<file path="src/rtl/quiz_round_ctrl_pkg.sv">
// Shared types and widths for the quiz round sequencer.
package quiz_pkg;
  typedef enum logic [2:0] {
    IDLE     = 3'd0,
    REQ_Q    = 3'd1,
    WAIT_Q   = 3'd2,
    ANSWER   = 3'd3,
    FEEDBACK = 3'd4,
    DONE     = 3'd5
  } quiz_state_t;

  localparam int Q_IDX_W    = 4;
  localparam int TL_W       = 4;
  localparam int STREAK_LEN = 3;
endpackage

</file>
<file path="src/rtl/quiz_round_ctrl_if.sv">
// Bundle between the round sequencer (slave) and the game environment (master).
// start, q_ready, ans_valid and q_req are single-cycle qualifiers sampled on the rising clock
// edge. There is no back-pressure. q_ready may be held as a level; it is only honoured in WAIT_Q.
interface quiz_round_ctrl_if
  import quiz_pkg::*;
#(
  parameter int SCORE_W = 5
) ();
  logic               start;
  logic               q_req;
  logic               q_ready;
  logic               ans_valid;
  logic               ans_correct;
  logic [Q_IDX_W-1:0] q_idx;
  logic [TL_W-1:0]    time_left;
  logic [SCORE_W-1:0] score;
  logic               busy;
  logic               fb_active;
  logic               fb_correct;
  logic               round_done;
  logic               done;
  quiz_state_t        state;

  modport master (
    output start, q_ready, ans_valid, ans_correct,
    input  q_req, q_idx, time_left, score, busy, fb_active, fb_correct,
           round_done, done, state
  );

  modport slave (
    input  start, q_ready, ans_valid, ans_correct,
    output q_req, q_idx, time_left, score, busy, fb_active, fb_correct,
           round_done, done, state
  );
endinterface

</file>
<file path="src/rtl/quiz_round_ctrl_tick_div.sv">
// Divide-by-DIV prescaler: counts while en, emits a one-cycle tick on the wrap to zero.
module quiz_tick_div #(
  parameter int DIV = 4
) (
  input  logic clk,
  input  logic rst,
  input  logic en,
  input  logic clr,
  output logic tick
);
  localparam int            CW   = (DIV > 1) ? $clog2(DIV) : 1;
  localparam logic [CW-1:0] LAST = CW'(DIV - 1);

  logic [CW-1:0] cnt;

  assign tick = en && (cnt == LAST);

  always_ff @(posedge clk) begin
    if (rst || clr) begin
      cnt <= '0;
    end else if (en) begin
      cnt <= (cnt == LAST) ? '0 : cnt + CW'(1);
    end
  end
endmodule

</file>
<file path="src/rtl/quiz_round_ctrl.sv">
// Quiz round sequencer: question request, timed answer window, scoring and feedback hold.
// Optional macro STREAK_BONUS_EN: every third consecutive correct answer scores 2.
module quiz_round_ctrl
  import quiz_pkg::*;
#(
  parameter int NUM_Q         = 10,
  parameter int TICKS_PER_SEC = 50000000,
  parameter int Q_TIME_S      = 10,
  parameter int FB_CYCLES     = 25000000,
  parameter int SCORE_W       = 5
) (
  input  logic               clk,
  input  logic               rst,
  quiz_round_ctrl_if.slave   bus
);
  localparam int                 FB_W      = (FB_CYCLES > 1) ? $clog2(FB_CYCLES) : 1;
  localparam logic [SCORE_W-1:0] SCORE_MAX = '1;

  quiz_state_t        state, state_next;
  logic [Q_IDX_W-1:0] q_idx;
  logic [TL_W-1:0]    time_left;
  logic [SCORE_W-1:0] score, score_sat;
  logic [SCORE_W:0]   score_sum;
  logic [1:0]         add;
  logic [FB_W-1:0]    fb_cnt;
  logic               fb_correct, round_done;
  logic               sec_tick, fb_last, last_q, expire;

`ifdef STREAK_BONUS_EN
  logic [1:0] streak;
  logic       bonus;
  assign bonus = bus.ans_correct && (streak == 2'(STREAK_LEN - 1));
`endif

  quiz_tick_div #(.DIV(TICKS_PER_SEC)) u_sec_div (
    .clk  (clk),
    .rst  (rst),
    .en   (state == ANSWER),
    .clr  ((state == WAIT_Q) && bus.q_ready),
    .tick (sec_tick)
  );

  assign fb_last = (fb_cnt == FB_W'(FB_CYCLES - 1));
  assign last_q  = (q_idx == Q_IDX_W'(NUM_Q - 1));
  assign expire  = sec_tick && (time_left == TL_W'(1));

  always_comb begin
    add = {1'b0, bus.ans_correct};
`ifdef STREAK_BONUS_EN
    if (bonus) add = 2'd2;
`endif
    score_sum = {1'b0, score} + (SCORE_W + 1)'(add);
    score_sat = (score_sum > {1'b0, SCORE_MAX}) ? SCORE_MAX : score_sum[SCORE_W-1:0];
  end

  always_comb begin
    state_next = state;
    unique case (state)
      IDLE, DONE: if (bus.start) state_next = REQ_Q;
      REQ_Q:      state_next = WAIT_Q;
      WAIT_Q:     if (bus.q_ready) state_next = ANSWER;
      ANSWER:     if (bus.ans_valid || expire) state_next = FEEDBACK;
      FEEDBACK:   if (fb_last) state_next = last_q ? DONE : REQ_Q;
      default:    state_next = IDLE;
    endcase
  end

  always_ff @(posedge clk) begin
    if (rst) begin
      state      <= IDLE;
      q_idx      <= '0;
      time_left  <= '0;
      score      <= '0;
      fb_correct <= 1'b0;
      fb_cnt     <= '0;
      round_done <= 1'b0;
`ifdef STREAK_BONUS_EN
      streak     <= '0;
`endif
    end else begin
      state      <= state_next;
      round_done <= (state == FEEDBACK) && fb_last && last_q;
      fb_cnt     <= ((state == FEEDBACK) && !fb_last) ? fb_cnt + FB_W'(1) : '0;
      unique case (state)
        IDLE, DONE: if (bus.start) begin
          score <= '0;
          q_idx <= '0;
`ifdef STREAK_BONUS_EN
          streak <= '0;
`endif
        end
        WAIT_Q: if (bus.q_ready) time_left <= TL_W'(Q_TIME_S);
        // An answer landing on the expiring tick still counts; time_left then stays put.
        ANSWER: if (bus.ans_valid) begin
          fb_correct <= bus.ans_correct;
          score      <= score_sat;
`ifdef STREAK_BONUS_EN
          streak     <= (!bus.ans_correct || bonus) ? 2'd0 : streak + 2'd1;
`endif
        end else if (sec_tick) begin
          time_left <= time_left - TL_W'(1);
          if (expire) begin
            fb_correct <= 1'b0;
`ifdef STREAK_BONUS_EN
            streak     <= '0;
`endif
          end
        end
        FEEDBACK: if (fb_last && !last_q) q_idx <= q_idx + Q_IDX_W'(1);
        default: ;
      endcase
    end
  end

  assign bus.state      = state;
  assign bus.q_req      = (state == REQ_Q);
  assign bus.busy       = (state != IDLE) && (state != DONE);
  assign bus.fb_active  = (state == FEEDBACK);
  assign bus.done       = (state == DONE);
  assign bus.round_done = round_done;
  assign bus.fb_correct = fb_correct;
  assign bus.q_idx      = q_idx;
  assign bus.time_left  = time_left;
  assign bus.score      = score;
endmodule

</file>
<file path="src/flat_wrapper.sv">
// flat-port wrapper written by rule: the top's interface ports become plain ports
module quiz_round_ctrl_flat import quiz_pkg::*;
#(
  parameter int NUM_Q         = 10,
  parameter int TICKS_PER_SEC = 50000000,
  parameter int Q_TIME_S      = 10,
  parameter int FB_CYCLES     = 25000000,
  parameter int SCORE_W       = 5
)
  (clk, rst, bus_start, bus_q_ready, bus_ans_valid, bus_ans_correct, bus_q_req, bus_q_idx, bus_time_left, bus_score, bus_busy, bus_fb_active, bus_fb_correct, bus_round_done, bus_done, bus_state);
  quiz_round_ctrl_if #(.SCORE_W(SCORE_W)) bus_i ();
  input  logic clk;
  input  logic rst;
  input wire logic [$bits(bus_i.start)-1:0] bus_start;
  input wire logic [$bits(bus_i.q_ready)-1:0] bus_q_ready;
  input wire logic [$bits(bus_i.ans_valid)-1:0] bus_ans_valid;
  input wire logic [$bits(bus_i.ans_correct)-1:0] bus_ans_correct;
  output wire logic [$bits(bus_i.q_req)-1:0] bus_q_req;
  output wire logic [$bits(bus_i.q_idx)-1:0] bus_q_idx;
  output wire logic [$bits(bus_i.time_left)-1:0] bus_time_left;
  output wire logic [$bits(bus_i.score)-1:0] bus_score;
  output wire logic [$bits(bus_i.busy)-1:0] bus_busy;
  output wire logic [$bits(bus_i.fb_active)-1:0] bus_fb_active;
  output wire logic [$bits(bus_i.fb_correct)-1:0] bus_fb_correct;
  output wire logic [$bits(bus_i.round_done)-1:0] bus_round_done;
  output wire logic [$bits(bus_i.done)-1:0] bus_done;
  output wire logic [$bits(bus_i.state)-1:0] bus_state;
  assign bus_i.start = bus_start;
  assign bus_i.q_ready = bus_q_ready;
  assign bus_i.ans_valid = bus_ans_valid;
  assign bus_i.ans_correct = bus_ans_correct;
  assign bus_q_req = bus_i.q_req;
  assign bus_q_idx = bus_i.q_idx;
  assign bus_time_left = bus_i.time_left;
  assign bus_score = bus_i.score;
  assign bus_busy = bus_i.busy;
  assign bus_fb_active = bus_i.fb_active;
  assign bus_fb_correct = bus_i.fb_correct;
  assign bus_round_done = bus_i.round_done;
  assign bus_done = bus_i.done;
  assign bus_state = bus_i.state;
  quiz_round_ctrl #(.NUM_Q(NUM_Q), .TICKS_PER_SEC(TICKS_PER_SEC), .Q_TIME_S(Q_TIME_S), .FB_CYCLES(FB_CYCLES), .SCORE_W(SCORE_W)) u_core (.clk(clk), .rst(rst), .bus(bus_i));
endmodule
</file>
<file path="config.mk">
export PLATFORM = ihp-sg13g2
export DESIGN_NAME = quiz_round_ctrl_flat
export DESIGN_NICKNAME = d
export VERILOG_FILES = /design/src/rtl/quiz_round_ctrl_pkg.sv /design/src/rtl/quiz_round_ctrl_if.sv /design/src/rtl/quiz_round_ctrl_tick_div.sv /design/src/rtl/quiz_round_ctrl.sv /design/src/flat_wrapper.sv
export SDC_FILE = /design/constraint.sdc
export NUM_CORES = 1
export LEC_CHECK = 0
export BUFFER_PORTS_ARGS = -buffer_cell sg13g2_buf_2
export CAP_MARGIN = 0
export CORE_MARGIN = 20
export CORE_UTILIZATION = 55
export DETAILED_ROUTE_END_ITERATION = 16
export PLACE_DENSITY_LB_ADDON = 0.08
export SYNTH_ARGS = -nofsm -noshare
export SYNTH_HDL_FRONTEND = slang
export SYNTH_SLANG_ARGS = --single-unit
</file>
<file path="constraint.sdc">
create_clock -name clk -period 1.9 [get_ports clk]
set_input_delay 0.38 -clock clk [delete_from_list [all_inputs] [get_ports clk]]
set_output_delay 0.38 -clock clk [all_outputs]
set_load 0.005 [all_outputs]
</file>
# Yosys cells after proc, flatten, opt, wreduce, memory -nomap -nowiden
# Index checks and enable logic that the tools add are counted.
# op_classes
n_lt_le_gt_ge	1
bitwise	1
reduce_logical	26
addsub	5
eq_ne	18
mux	21
# op_table
cell	n
$add 26x1->26 const B	1
$eq 26x26->1 const B	1
$mux 26	1
$add 25x1->25 const B	1
$eq 25x25->1 const B	1
$mux 4	5
$pmux 4 s2	2
$mux 3	5
$mux 5	3
$pmux 3 s5	1
$pmux 5 s2	1
$reduce_bool 2->1	5
$reduce_and 3->1	3
$logic_and 1x1->1	8
$ne 2x1->1 const B	4
$ne 2x2->1 const B	4
$reduce_and 4->1	2
$add 5x1->6	1
$eq 3x2->1 const B	2
$eq 3x3->1 const B	2
$gt 6x5->1 const B	1
$add 4x1->4 const B	1
$eq 4x1->1 const B	1
$eq 4x4->1 const B	1
other kinds (10)	15
# word_totals
out_inout_bits	22
register_bits	69
inputBits	6
word_cells	80

# Logic depth before layout (Yosys ltp)
# Gate-level depths: netlist (run 1).
# depth
depth_word	6
ltp_mapped	8
mapped_depth_nobuf	7

# Cells and area by module
# Synthesis (run 1) repeated with hierarchy kept, for this count alone.
# unflattened
cells_unflattened	419
hier_area_um2	6814.8
# by_module_without_submodules
mod	cells_per_inst	n_inst	area_per_inst_um2
quiz_round_ctrl	274	1	4350.9
quiz_tick_div	145	1	2464.0

# Least setup slack after synthesis (run 1)
# Ideal clock, no wire load.
# synth_timing
kind	register to register
start	register u_core.state[2], in the netlist u_core.bus.state[2]
end	register u_core.time_left[3], in the netlist u_core.bus.time_left[3]
stages_incl_launch_ff	9
path_slack_ps	530
n_path_buf	2
t_required_ps	1762
arrival_time_ps	1232
cell_sequence	dfrbpq_1 -> nand3b_1 -> buf_4 -> nor4_2 -> and4_1 -> buf_8 -> or2_2 -> o21ai_1 -> a221oi_1
# synth_between
elab_chain_len	4
elab_cells_between_ends	9
# synth_lines
item	line_no	rtl
start: declaration	quiz_round_ctrl.sv:19	quiz_state_t state, state_next;
start signal: assignment	quiz_round_ctrl.sv:81	state <= state_next;
$eq 3x2->1	quiz_round_ctrl.sv:38, quiz_round_ctrl.sv:84	
$logic_and 1x1->1	quiz_round_ctrl_tick_div.sv:16	assign tick = en && (cnt == LAST);
$ne 2x1->1 (no source line)	-	
$reduce_and 4->1 (no source line)	-	
end signal: assignment	quiz_round_ctrl.sv:92	WAIT_Q: if (bus.q_ready) time_left <= TL_W'(Q_TIME_S);
end signal: assignment	quiz_round_ctrl.sv:101	time_left <= time_left - TL_W'(1);
end: declaration	quiz_round_ctrl.sv:21	logic [TL_W-1:0] time_left;
# Parallel ways exist; a longest one is shown, timed or not.
# A chain may end at the register's enable or synchronous reset.

# Worst setup path after layout (run 1)
# layout_timing
start	register u_core.state[2], in the netlist u_core.bus.state[2]
end	output port bus_fb_active
# layout_between
elab_chain_len	1
# layout_lines
item	line_no	rtl
$eq 3x3->1	quiz_round_ctrl.sv:118	assign bus.fb_active = (state == FEEDBACK);
end: declaration	flat_wrapper.sv:23	output wire logic [$bits(bus_i.fb_active)-1:0] bus_fb_active;
# No other way between the ends.

==> results of run 1 <==
cell families (layout without fill, tap and decap cells):
family	after synthesis	after routing	synth area share
xor gates and xnor gates	49	49	0.109
and+or+nand+nor	198	198	0.273
DFF	69	69	0.520
other	1	69	0.00112
AOI/OAI and AO/OA	42	42	0.0639
buffers and inverters	30	88	0.0324
layout by cell type, fill, tap and decap left out, types with 17 or more instances in the layout:
cell type  synthesis  routed
xnor2_1           21      21
nand2_1           31      31
tiehi              1      69
o21ai_1           17      17
buf_2              1      27
inv_1             18      29
nor2_1            69      69
dfrbpq_1          69      69
xor2_1            28      28
nand3_1           17      17
sequential cells by signal, indices dropped and copies added, names as in the netlist:
signal                 cells
u_core.bus.time_left       4
u_core.bus.round_done      1
u_core.u_sec_div.cnt      26
u_core.bus.score           5
u_core.fb_cnt             25
u_core.bus.state           3
u_core.bus.fb_correct      1
u_core.bus.q_idx           4
stage by stage:
step | util | worst slack, ns
5_1_grt | 0.670 | 0.147
4_1_cts | 0.670 | 0.283
3_5_place_dp | 0.630 | 0.386
6_report | 0.670 | 0.287
3_3_place_gp | 0.630 | 0.390
2_1_floorplan | - | 0.530
how the worst min path moves through the flow:
stage	start	end	slack [ns]	cells past startpoint
after global placement	u_core.bus.fb_correct$_SDFFE_PP0P_	u_core.bus.fb_correct$_SDFFE_PP0P_	0.30	2
after CTS	rst	u_core.bus.q_idx[1]$_SDFFE_PP0P_	0.19	2
after floorplan	u_core.fb_cnt[0]$_SDFF_PP0_	u_core.fb_cnt[0]$_SDFF_PP0_	0.28	1
after global routing	rst	u_core.bus.q_idx[1]$_SDFFE_PP0P_	0.20	2
final	rst	u_core.bus.q_idx[1]$_SDFFE_PP0P_	0.21	2
after detailed placement	u_core.bus.fb_correct$_SDFFE_PP0P_	u_core.bus.fb_correct$_SDFFE_PP0P_	0.30	2
power by group:
part           switching (W)  internal [W]  total, W
logic              0.0000875     0.0000462  0.000134
clock network       0.000401      0.000651   0.00105
registers          0.0000127       0.00198   0.00200
area by class of cell:
type / count / area [µm²]
Fill cell: 588 / 3790
Clock inverter: 11 / 59.9
Timing Repair Buffer: 42 / 354
Clock buffer: 17 / 392
Tie cell: 69 / 501
Multi-Input combinational cell: 289 / 2900
Sequential cell: 69 / 3380
Inverter: 18 / 98.0
critical path, stage by stage (launching register included):
cell and delay, ns:
dfrbpq_1 0.20, buf_1 0.14, nor2b_1 0.21, nand2_1 0.13, inv_1 0.11, buf_2 0.11
metal layers:
| layer | vias to the layer above | GRT usage |
|---|---|---|
| Metal5 | - | 0 |
| Metal4 | 0 | 0 |
| Metal3 | 38 | 0.0973 |
| Metal2 | 1212 | 0.165 |
| Metal1 | 1551 | - |
==> summary.txt, run 1 <==
Outcome
  – Status: finished with violations
  – Violations in the final reports: fanout limit

Drt
  – Metal3 routed wirelength: 4110 µm
  – Post-route ant nets: 0
  – Metal4 layer wire length in the routed design: 170 µm
  – Via density per instance: 5.44
  – Sum of routed wire length over all layers: 9580 µm
  – DRC Markers: 0
  – Highest routed layer: Metal4
  – Routed length per instance: 18.6 µm
  – First-pass iteration count of the detailed router: 4
  – Number of vias after detailed routing: 2801
  – Detailed router's first-iteration violation count: 184
  – Sum of routed wire segments on Metal2: 5300 µm

STA
  – Setup-violating endpoint count in the final report: 0
  – Clock tree skew after final layout: 0.00763 ns
  – RSZ-0062 raised after global routing: false
  – Final hold slack: 0.212 ns
  – Setup TNS after final layout: 0 ns
  – Final count of pins violating max slew: 0
  – Max-fanout violation count: 1
  – Min Clock Period, post-route: 1.61 ns
  – Slew margin rel.: 0.870
  – Number of endpoints with negative hold slack in the final report: 0
  – Max Freq: 620 MHz
  – Transition time of the tightest slew-check pin: 0.325 ns
  – Period utilisation layout: 0.849

Worst setup path
  – Maximum net fanout on the critical path: 7
  – Arrival time at the worst endpoint: 1.23 ns
  – Origin of the critical flop-to-flop path: u_core.bus.state[2]$_SDFFE_PP0P_
  – Endpoint type of the worst setup path: output port
  – Nature of the critical path startpoint: register
  – Register-to-Register Path Depth: 7
  – R2R Path End: u_core.fb_cnt[5]$_SDFF_PP0_
  – Critical setup path kind: register to output port
  – Launch point of the critical path: u_core.bus.state[2]$_SDFFE_PP0P_
  – CP endpoint: bus_fb_active
  – Critical Path RT: 1.52 ns
  – Reg-to-reg setup timing slack: 0.37 ns

Floorplan
  – Area inside the core boundary: 11500 µm²
  – Count of standard-cell rows: 28
  – Horizontal extent of the die: 149 µm
  – Count of pins on the block boundary: 28
  – Initial core utilization: 0.566
  – Die Footprint: 22100 µm²
  – Die extent in y: 149 µm
  – Well Taps: 0

Yosys
  – Cell area after synthesis: 6500 µm²
  – Number of synthesized register bits: 69
  – Avg Cell Area, Syn: 16.7 µm²
  – Total of warnings raised by yosys: 1
  – Most instantiated cells after synthesis: dfrbpq_1, nor2_1, nand2_1
  – Area share of the largest cell type after synthesis: 0.520
  – Share of synthesized area occupied by flip-flops and latches: 0.520
  – Primary flip-flop cell chosen by synthesis mapping: dfrbpq_1
  – Post-synthesis cell type with the largest combined area: dfrbpq_1
  – Cell variety after synth: 32
  – Cell count after synthesis: 389
  – Top cells by area, synth: dfrbpq_1, nor2_1, xor2_1

Clocking
  – Post-CTS Hold Fix Bufs: 0
  – Total clock buffers created by CTS: 17
  – Worst-Skew Late Latency: 0.33 ns
  – Number of sinks on the clock net: 69
  – Number of cells upsized or downsized after cts: 0
  – CTS tree: built
  – Clk slew on worst S/H paths: 0.03 ns
  – Depth of the CTS H-tree: 4
  – Maximum count of clock buffers along a single path: 2
  – Post-CTS setup buffer count: 0
  – Clk root buf: buf_4

Final layout
  – Finished layout cell area: 7690 µm²
  – Antenna cell count: 0
  – Growth of design area from synthesis to finish: 18.3%
  – Share of cells above drive strength 1: 0.0913
  – Final nets: 512
  – Number of standard cells in the final layout excluding fillers: 515

Placement
  – Final estimated routing congestion in global placement: 0.462
  – Post-DP Area: 7240 µm²
  – PortBufs: 27
  – HPWL after DPL: 7260 µm
  – Placed cells: 487

Power
  – Power per unit of standard cell area: 414 nW/µm²
  – Highest ir drop seen on vdd: 4.92 mV
  – LEAKAGE: 264 nW
  – Overall power of the completed layout: 0.00318 W

Run
  – Max-cap violations: 0

Global route
  – Grt total ovfl: 0
  – Largest net degree at the start of global routing: 17
  – Wire length of the first global-routing pass: 16100 µm
  – Via count of the first global-routing pass: 2829
  – GRT Overall Usage: 0.0636
  – Initial antenna violation count: 0

Worst hold path
  – Type of the tightest min-delay check: primary input to register
Power figures use the tool's default switching activity.
==> run 2, diff against run 1 <==
==> constraint.sdc (replaced) <==
create_clock -name clk -period 1.7 [get_ports clk]
set_input_delay 0.34 -clock clk [delete_from_list [all_inputs] [get_ports clk]]
set_output_delay 0.34 -clock clk [all_outputs]
set_load 0.005 [all_outputs]
==> summary.txt, run 2 (synthesis gave the netlist of run 1 again) <==
STA
  – Setup-violating endpoint count in the final report: 0 (unchanged)
  – Transition time of the tightest slew-check pin: 0.346 ns (+0.0209 ns)
  – RSZ-0062 raised after global routing: false
  – Slew margin rel.: 0.862 (-0.00833)
  – Number of endpoints with negative hold slack in the final report: 0 (unchanged)
  – Min Clock Period, post-route: 1.55 ns
  – Max-fanout violation count: 1 (unchanged)
  – Max Freq: 644 MHz
  – Final count of pins violating max slew: 0 (unchanged)
  – Clock tree skew after final layout: 0.00282 ns (-0.00481 ns)
  – Period utilisation layout: 0.914
  – Setup TNS after final layout: 0 ns (unchanged)

Power
  – Portion of total power attributed to combinational logic: 0.042 (about the same)
  – Sw power: 0.000556 W (+11%)
  – Switching part of the total power: 0.156 (-0.000948)
  – Highest ir drop seen on vdd: 7.72 mV (+57%)
  – LEAKAGE: 267 nW (+1.3%)
  – Sequential fraction of design power: 0.628 (about the same)
  – Part of the power in the clock network: 0.330 (about the same)
  – Power per unit of standard cell area: 461 nW/µm² (+11%)
  – Design internal power: 0.00300 W (+12%)

Final layout
  – Registers with the highest flip-flop counts: u_core.u_sec_div.cnt (26), u_core.fb_cnt (25), u_core.bus.score (5)
  – Growth of design area from synthesis to finish: 18.6%
  – Share of cells above drive strength 1: 0.0969 (+0.00564)
  – Final nets: 513 (+0.20%)
  – Layout filler cell count: 569 (-3.2%)
  – Number of standard cells in the final layout excluding fillers: 516 (+0.19%)
  – Antenna cell count: 0 (unchanged)
  – Commonest cells after routing, fill and taps aside: nor2_1, dfrbpq_1, tiehi
  – Number of flip-flops under the largest register name: 26 (unchanged)
  – Most flop-heavy register: u_core.u_sec_div.cnt

Worst setup path
  – Endpoint type of the worst setup path: output port
  – Max incr delay on CP: 0.22 ns (about the same)
  – Maximum net fanout on the critical path: 8 (+1)
  – Arrival time at the worst endpoint: 1.21 ns (-0.02 ns)
  – Critical setup path kind: register to output port
  – Nature of the critical path startpoint: register
  – Library cell appearing most often on the critical path: nor2b_1
  – CP cell instances: buf_1 > nor2b_1 > nor2b_1 > buf_2
  – Number of buffer and inverter instances along the worst setup path: 2 (-1)
  – Highest-delay cell along the critical path: dfrbpq_1
  – Critical Path RT: 1.36 ns (-0.16 ns)
  – Cell family with most CP delay: simple AND/OR/NAND/NOR gates

Drt
  – DRC Markers: 0 (unchanged)
  – Number of vias after detailed routing: 2830 (+1.0%)
  – Post-route ant nets: 0 (unchanged)
  – Sum of routed wire length over all layers: 9740 µm (+1.6%)
  – Metal3 routed wirelength: 3960 µm (-3.7%)
  – Via density per instance: 5.48 (+0.84%)
  – First-pass iteration count of the detailed router: 5 (+1)
  – Detailed router's first-iteration violation count: 158 (-14%)
  – Metal4 layer wire length in the routed design: 209 µm (+23%)
  – Sum of routed wire segments on Metal2: 5570 µm (+5.1%)
  – Routed length per instance: 18.9 µm (+1.4%)
  – Highest routed layer: Metal5

Clocking
  – Maximum count of clock buffers along a single path: 2 (unchanged)
  – Worst-Skew Late Latency: 0.33 ns (about the same)
  – Number of sinks on the clock net: 69 (unchanged)
  – Clk root buf: buf_4
  – Post-CTS Hold Fix Bufs: 0 (unchanged)
  – Total clock buffers created by CTS: 17 (unchanged)
  – Clk slew on worst S/H paths: 0.03 ns (about the same)
  – Depth of the CTS H-tree: 4 (unchanged)
  – CTS tree: built
  – Number of cells upsized or downsized after cts: 0 (unchanged)
  – Post-CTS setup buffer count: 0 (unchanged)

Global route
  – GRT Overall Usage: 0.0631 (-0.000505)
  – Largest net degree at the start of global routing: 17 (unchanged)
  – Wire length of the first global-routing pass: 15900 µm (-1.3%)
  – Grt total ovfl: 0 (unchanged)
  – Via count of the first global-routing pass: 2730 (-3.5%)
  – Initial antenna violation count: 0 (unchanged)

Floorplan
  – Count of standard-cell rows: 28 (unchanged)
  – Area inside the core boundary: 11500 µm² (unchanged)
  – Well Taps: 0 (unchanged)
  – Initial core utilization: 0.566 (unchanged)
  – Count of pins on the block boundary: 28 (unchanged)
  – Horizontal extent of the die: 149 µm (unchanged)
  – Die Footprint: 22100 µm² (unchanged)
  – Die extent in y: 149 µm (unchanged)

Outcome
  – Status: finished with violations
  – Violations in the final reports: fanout limit

Placement
  – PortBufs: 27 (unchanged)
  – Final estimated routing congestion in global placement: 0.464 (+0.32%)
  – HPWL after DPL: 7410 µm (+2.0%)
  – Placed cells: 488 (+0.21%)

Worst hold path
  – Type of the tightest min-delay check: primary input to register

Run
  – Max-cap violations: 0 (unchanged)
## run 2: cell type report
type | instances | area (µm²) | share of cell area
Multi-Input combinational cell | 289 | 2900 | 0.376
Timing Repair Buffer | 43 | 377 | 0.0489
Tie cell | 69 | 501 | 0.0649
Clock inverter | 11 | 59.9 | 0.00776
Clock buffer | 17 | 392 | 0.0508
Sequential cell | 69 | 3380 | 0.438
Inverter | 18 | 98.0 | 0.0127
## run 2: power by group through the flow
stage	combinational [W]	clock, W	sequential [W]
floorplan	0.0000987	0	0.00225
global placement	0.000147	0	0.00225
detailed placement	0.000150	0	0.00225
CTS	0.000150	0.00120	0.00223
global route	0.000171	0.00127	0.00223
finish	0.000151	0.00117	0.00223
## run 2: worst paths after layout
check	cells past startpoint	startpoint	slack (ns)	end
hold reg to reg	2	u_core.bus.fb_correct$_SDFFE_PP0P_	0.31	u_core.bus.fb_correct$_SDFFE_PP0P_
setup / recovery	4	u_core.bus.state[0]$_SDFFE_PP0P_	0.15	bus_q_req
setup reg to reg	6	u_core.fb_cnt[13]$_SDFF_PP0_	0.18	u_core.bus.q_idx[2]$_SDFFE_PP0P_
hold / removal	2	rst	0.17	u_core.bus.q_idx[1]$_SDFFE_PP0P_
## run 2: metrics by stage
step | util | total power, W | setup WS (ns) | cell area, µm² | hold slack, ns
2_1_floorplan | - | 0.00235 | 0.330 | 6990 | 0.283
3_3_place_gp | 0.632 | 0.00240 | 0.228 | 7260 | 0.294
3_5_place_dp | 0.632 | 0.00240 | 0.166 | 7260 | 0.305
4_1_cts | 0.672 | 0.00358 | 0.112 | 7710 | 0.156
5_1_grt | 0.672 | 0.00367 | 0.00533 | 7710 | 0.152
6_report | 0.672 | 0.00355 | 0.147 | 7710 | 0.168
## run 2: layer usage
| metal | GRT usage | vias up |
|---|---|---|
| Metal1 | - | 1548 |
| Metal5 | 0 | - |
| Metal3 | 0.0918 | 49 |
| Metal2 | 0.170 | 1231 |
| Metal4 | 0 | 2 |
==> run 3, diff against run 2 <==
--- a/config.mk
+++ b/config.mk
@@ -13,4 +13,5 @@
 export PLACE_DENSITY_LB_ADDON = 0.08
 export SYNTH_ARGS = -nofsm -noshare
 export SYNTH_HDL_FRONTEND = slang
+export SYNTH_HIERARCHICAL = 1
 export SYNTH_SLANG_ARGS = --single-unit
==> summary.txt, run 3 <==
Clocking
  – Clk slew on worst S/H paths: 0.03 ns (about the same)
  – CTS tree: built
  – Depth of the CTS H-tree: 4 (unchanged)
  – Number of sinks on the clock net: 69 (unchanged)
  – Clk root buf: buf_4
  – Post-CTS Hold Fix Bufs: 0 (unchanged)
  – Total clock buffers created by CTS: 17 (unchanged)
  – Maximum count of clock buffers along a single path: 2 (unchanged)
  – Worst-Skew Late Latency: 0.33 ns (about the same)

Worst setup path
  – Critical setup path kind: register to register
  – Nature of the critical path startpoint: register
  – Arrival time at the worst endpoint: 1.77 ns (+0.56 ns)
  – Maximum net fanout on the critical path: 6 (-2)
  – Critical Path RT: 1.90 ns (+0.54 ns)
  – Endpoint type of the worst setup path: register

STA
  – Transition time of the tightest slew-check pin: 0.361 ns (+0.0155 ns)
  – Clock tree skew after final layout: 0.00699 ns (+0.00418 ns)
  – RSZ-0062 raised after global routing: true
  – Number of endpoints with negative hold slack in the final report: 0 (unchanged)
  – Max-fanout violation count: 1 (unchanged)
  – Setup ws final: 0.132 ns (-0.0144 ns)
  – Slew margin rel.: 0.856 (-0.00619)
  – Setup TNS after final layout: 0 ns (unchanged)
  – Final count of pins violating max slew: 0 (unchanged)
  – Max Freq: 638 MHz (-0.92%)
  – Period utilisation layout: 0.922 (+0.00846)
  – Setup-violating endpoint count in the final report: 0 (unchanged)
  – Final hold slack: 0.214 ns (+0.0457 ns)
  – Min Clock Period, post-route: 1.57 ns (+0.0144 ns)

Drt
  – DRC Markers: 0 (unchanged)
  – Metal4 layer wire length in the routed design: 152 µm (-27%)
  – Sum of routed wire segments on Metal2: 6140 µm (+10%)
  – Via density per instance: 5.58 (+1.7%)
  – First-pass iteration count of the detailed router: 4 (-1)
  – Routed length per instance: 19.0 µm (+0.48%)
  – Detailed router's first-iteration violation count: 155 (-1.9%)
  – Sum of routed wire length over all layers: 10500 µm (+7.7%)
  – Post-route ant nets: 0 (unchanged)
  – Number of vias after detailed routing: 3083 (+8.9%)
  – Metal3 routed wirelength: 4190 µm (+5.9%)

Final layout
  – Final nets: 550 (+7.2%)
  – Number of flip-flops under the largest register name: 26 (unchanged)
  – Commonest cells after routing, fill and taps aside: dfrbpq_1, tiehi, nor2_1
  – Antenna cell count: 0 (unchanged)
  – Layout filler cell count: 578 (+1.6%)
  – Growth of design area from synthesis to finish: 18.4%
  – Share of cells above drive strength 1: 0.0995 (+0.00256)
  – Finished layout cell area: 8070 µm² (+4.7%)
  – Registers with the highest flip-flop counts: u_core/u_sec_div/cnt (26), u_core/fb_cnt (25), u_core/bus.score (5)
  – Most flop-heavy register: u_core/u_sec_div/cnt

Global route
  – Initial antenna violation count: 0 (unchanged)
  – Via count of the first global-routing pass: 3018 (+11%)
  – GRT Overall Usage: 0.0645 (+0.00144)
  – Largest net degree at the start of global routing: 17 (unchanged)
  – Grt total ovfl: 0 (unchanged)
  – Wire length of the first global-routing pass: 17300 µm (+8.8%)

Yosys
  – Most numerous cell in the Yosys netlist: dfrbpq_1
  – Cell area after synthesis: 6810 µm² (+4.8%)
  – Avg Cell Area, Syn: 16.3 µm² (-2.7%)
  – Total of warnings raised by yosys: 5 (+4)
  – Post-synthesis cell type with the largest combined area: dfrbpq_1
  – Area share of the largest cell type after synthesis: 0.496 (-0.0240)
  – Most instantiated cells after synthesis: dfrbpq_1, nor2_1, xor2_1
  – Top cells by area, synth: dfrbpq_1, xor2_1, nor2_1
  – Number of synthesized register bits: 69 (unchanged)
  – Cell count after synthesis: 419 (+7.7%)
  – Cell variety after synth: 31 (-3.1%)
  – Primary flip-flop cell chosen by synthesis mapping: dfrbpq_1
  – Share of synthesized area occupied by flip-flops and latches: 0.496 (-0.0240)

Floorplan
  – Count of pins on the block boundary: 28 (unchanged)
  – Die Footprint: 22900 µm² (+3.5%)
  – Area inside the core boundary: 11700 µm² (+2.2%)
  – Horizontal extent of the die: 151 µm (+1.7%)
  – Initial core utilization: 0.581 (+0.0145)
  – Count of standard-cell rows: 28 (unchanged)
  – Well Taps: 0 (unchanged)
  – Die extent in y: 151 µm (+1.7%)

Power
  – Highest ir drop seen on vdd: 4.28 mV (-45%)
  – LEAKAGE: 264 nW (-1.1%)
  – Power per unit of standard cell area: 485 nW/µm² (+5.2%)

Placement
  – HPWL after DPL: 7810 µm (+5.5%)
  – Post-DP Area: 7590 µm² (+4.6%)
  – PortBufs: 27 (unchanged)
  – Final estimated routing congestion in global placement: 0.491 (+5.9%)
  – Post-Place Setup Slack: 0.121 ns (-0.0451 ns)

Worst hold path
  – Type of the tightest min-delay check: primary input to register

Run
  – Max-cap violations: 0 (unchanged)

Outcome
  – Status: finished with violations
  – Violations in the final reports: fanout limit
==> run 3: worst paths after layout <==
path / startpoint / to / slack, ns / cells past startpoint
worst min-delay path: rst / u_core/bus.state[1]$_SDFFE_PP0P_ / 0.21 / 2
worst max register to register: u_core/bus.state[2]$_SDFFE_PP0P_ / u_core/bus.time_left[3]$_SDFFE_PP0P_ / 0.13 / 11
worst max-delay path: u_core/bus.state[2]$_SDFFE_PP0P_ / u_core/bus.time_left[3]$_SDFFE_PP0P_ / 0.13 / 11
worst min register to register: u_core/fb_cnt[0]$_SDFF_PP0_ / u_core/fb_cnt[0]$_SDFF_PP0_ / 0.32 / 1
==> run 3: routing by layer <==
metal,global-route usage,share of wire
Metal5,0,0
Metal4,0.000592,0.014
Metal3,0.0966,0.40
Metal2,0.170,0.59
==> run 3: final cells by class <==
| class | count | area, µm² | area share |
|---|---|---|---|
| Multi-Input combinational cell | 317 | 3200 | 0.397 |
| Timing Repair Buffer | 53 | 443 | 0.0549 |
| Clock buffer | 17 | 392 | 0.0486 |
| Inverter | 17 | 92.5 | 0.0115 |
| Clock inverter | 11 | 59.9 | 0.00742 |
| Sequential cell | 69 | 3380 | 0.419 |
| Tie cell | 69 | 501 | 0.0621 |
==> run 3: critical path: stages, from the launching register on <==
cell and delay, ns:
dfrbpq_1 0.22, nand3b_1 0.15, inv_1 0.06, nand4_1 0.10
buf_4 0.11, or2_1 0.14, nor2_1 0.11, nand2b_1 0.10
nor3_1 0.12, nand2_1 0.11, xor2_1 0.12, a21oi_1 0.10
==> run 3: power breakdown <==
group	switching [W]	internal (W)	total (W)
Combinational	0.000268	0.000171	0.000439
Clock	0.000452	0.000728	0.00118
Sequential	0.0000293	0.00226	0.00229
==> run 3: stage by stage <==
step,std cells,util,power (W)
finish,553,0.688,0.00391
global route,553,0.688,0.00408
CTS,551,0.686,0.00394
detailed placement,523,0.647,0.00275
global placement,523,0.647,0.00275
floorplan,486,-,0.00259
==> run 3: cells by family after synthesis <==
group / share of synthesized area
other: 0.00213
flip-flops: 0.496
XOR/XNOR: 0.106
AO/OA/AOI/OAI: 0.0580
buffers and inverters: 0.0325
AND/OR/NAND/NOR: 0.305
==> run 3: what timing repair did <==
item,in CTS,in global routing
hold endpoints to repair,0,0
resized for setup,0,1
endpoints found under the setup margin,0,8
setup buffers,0,2
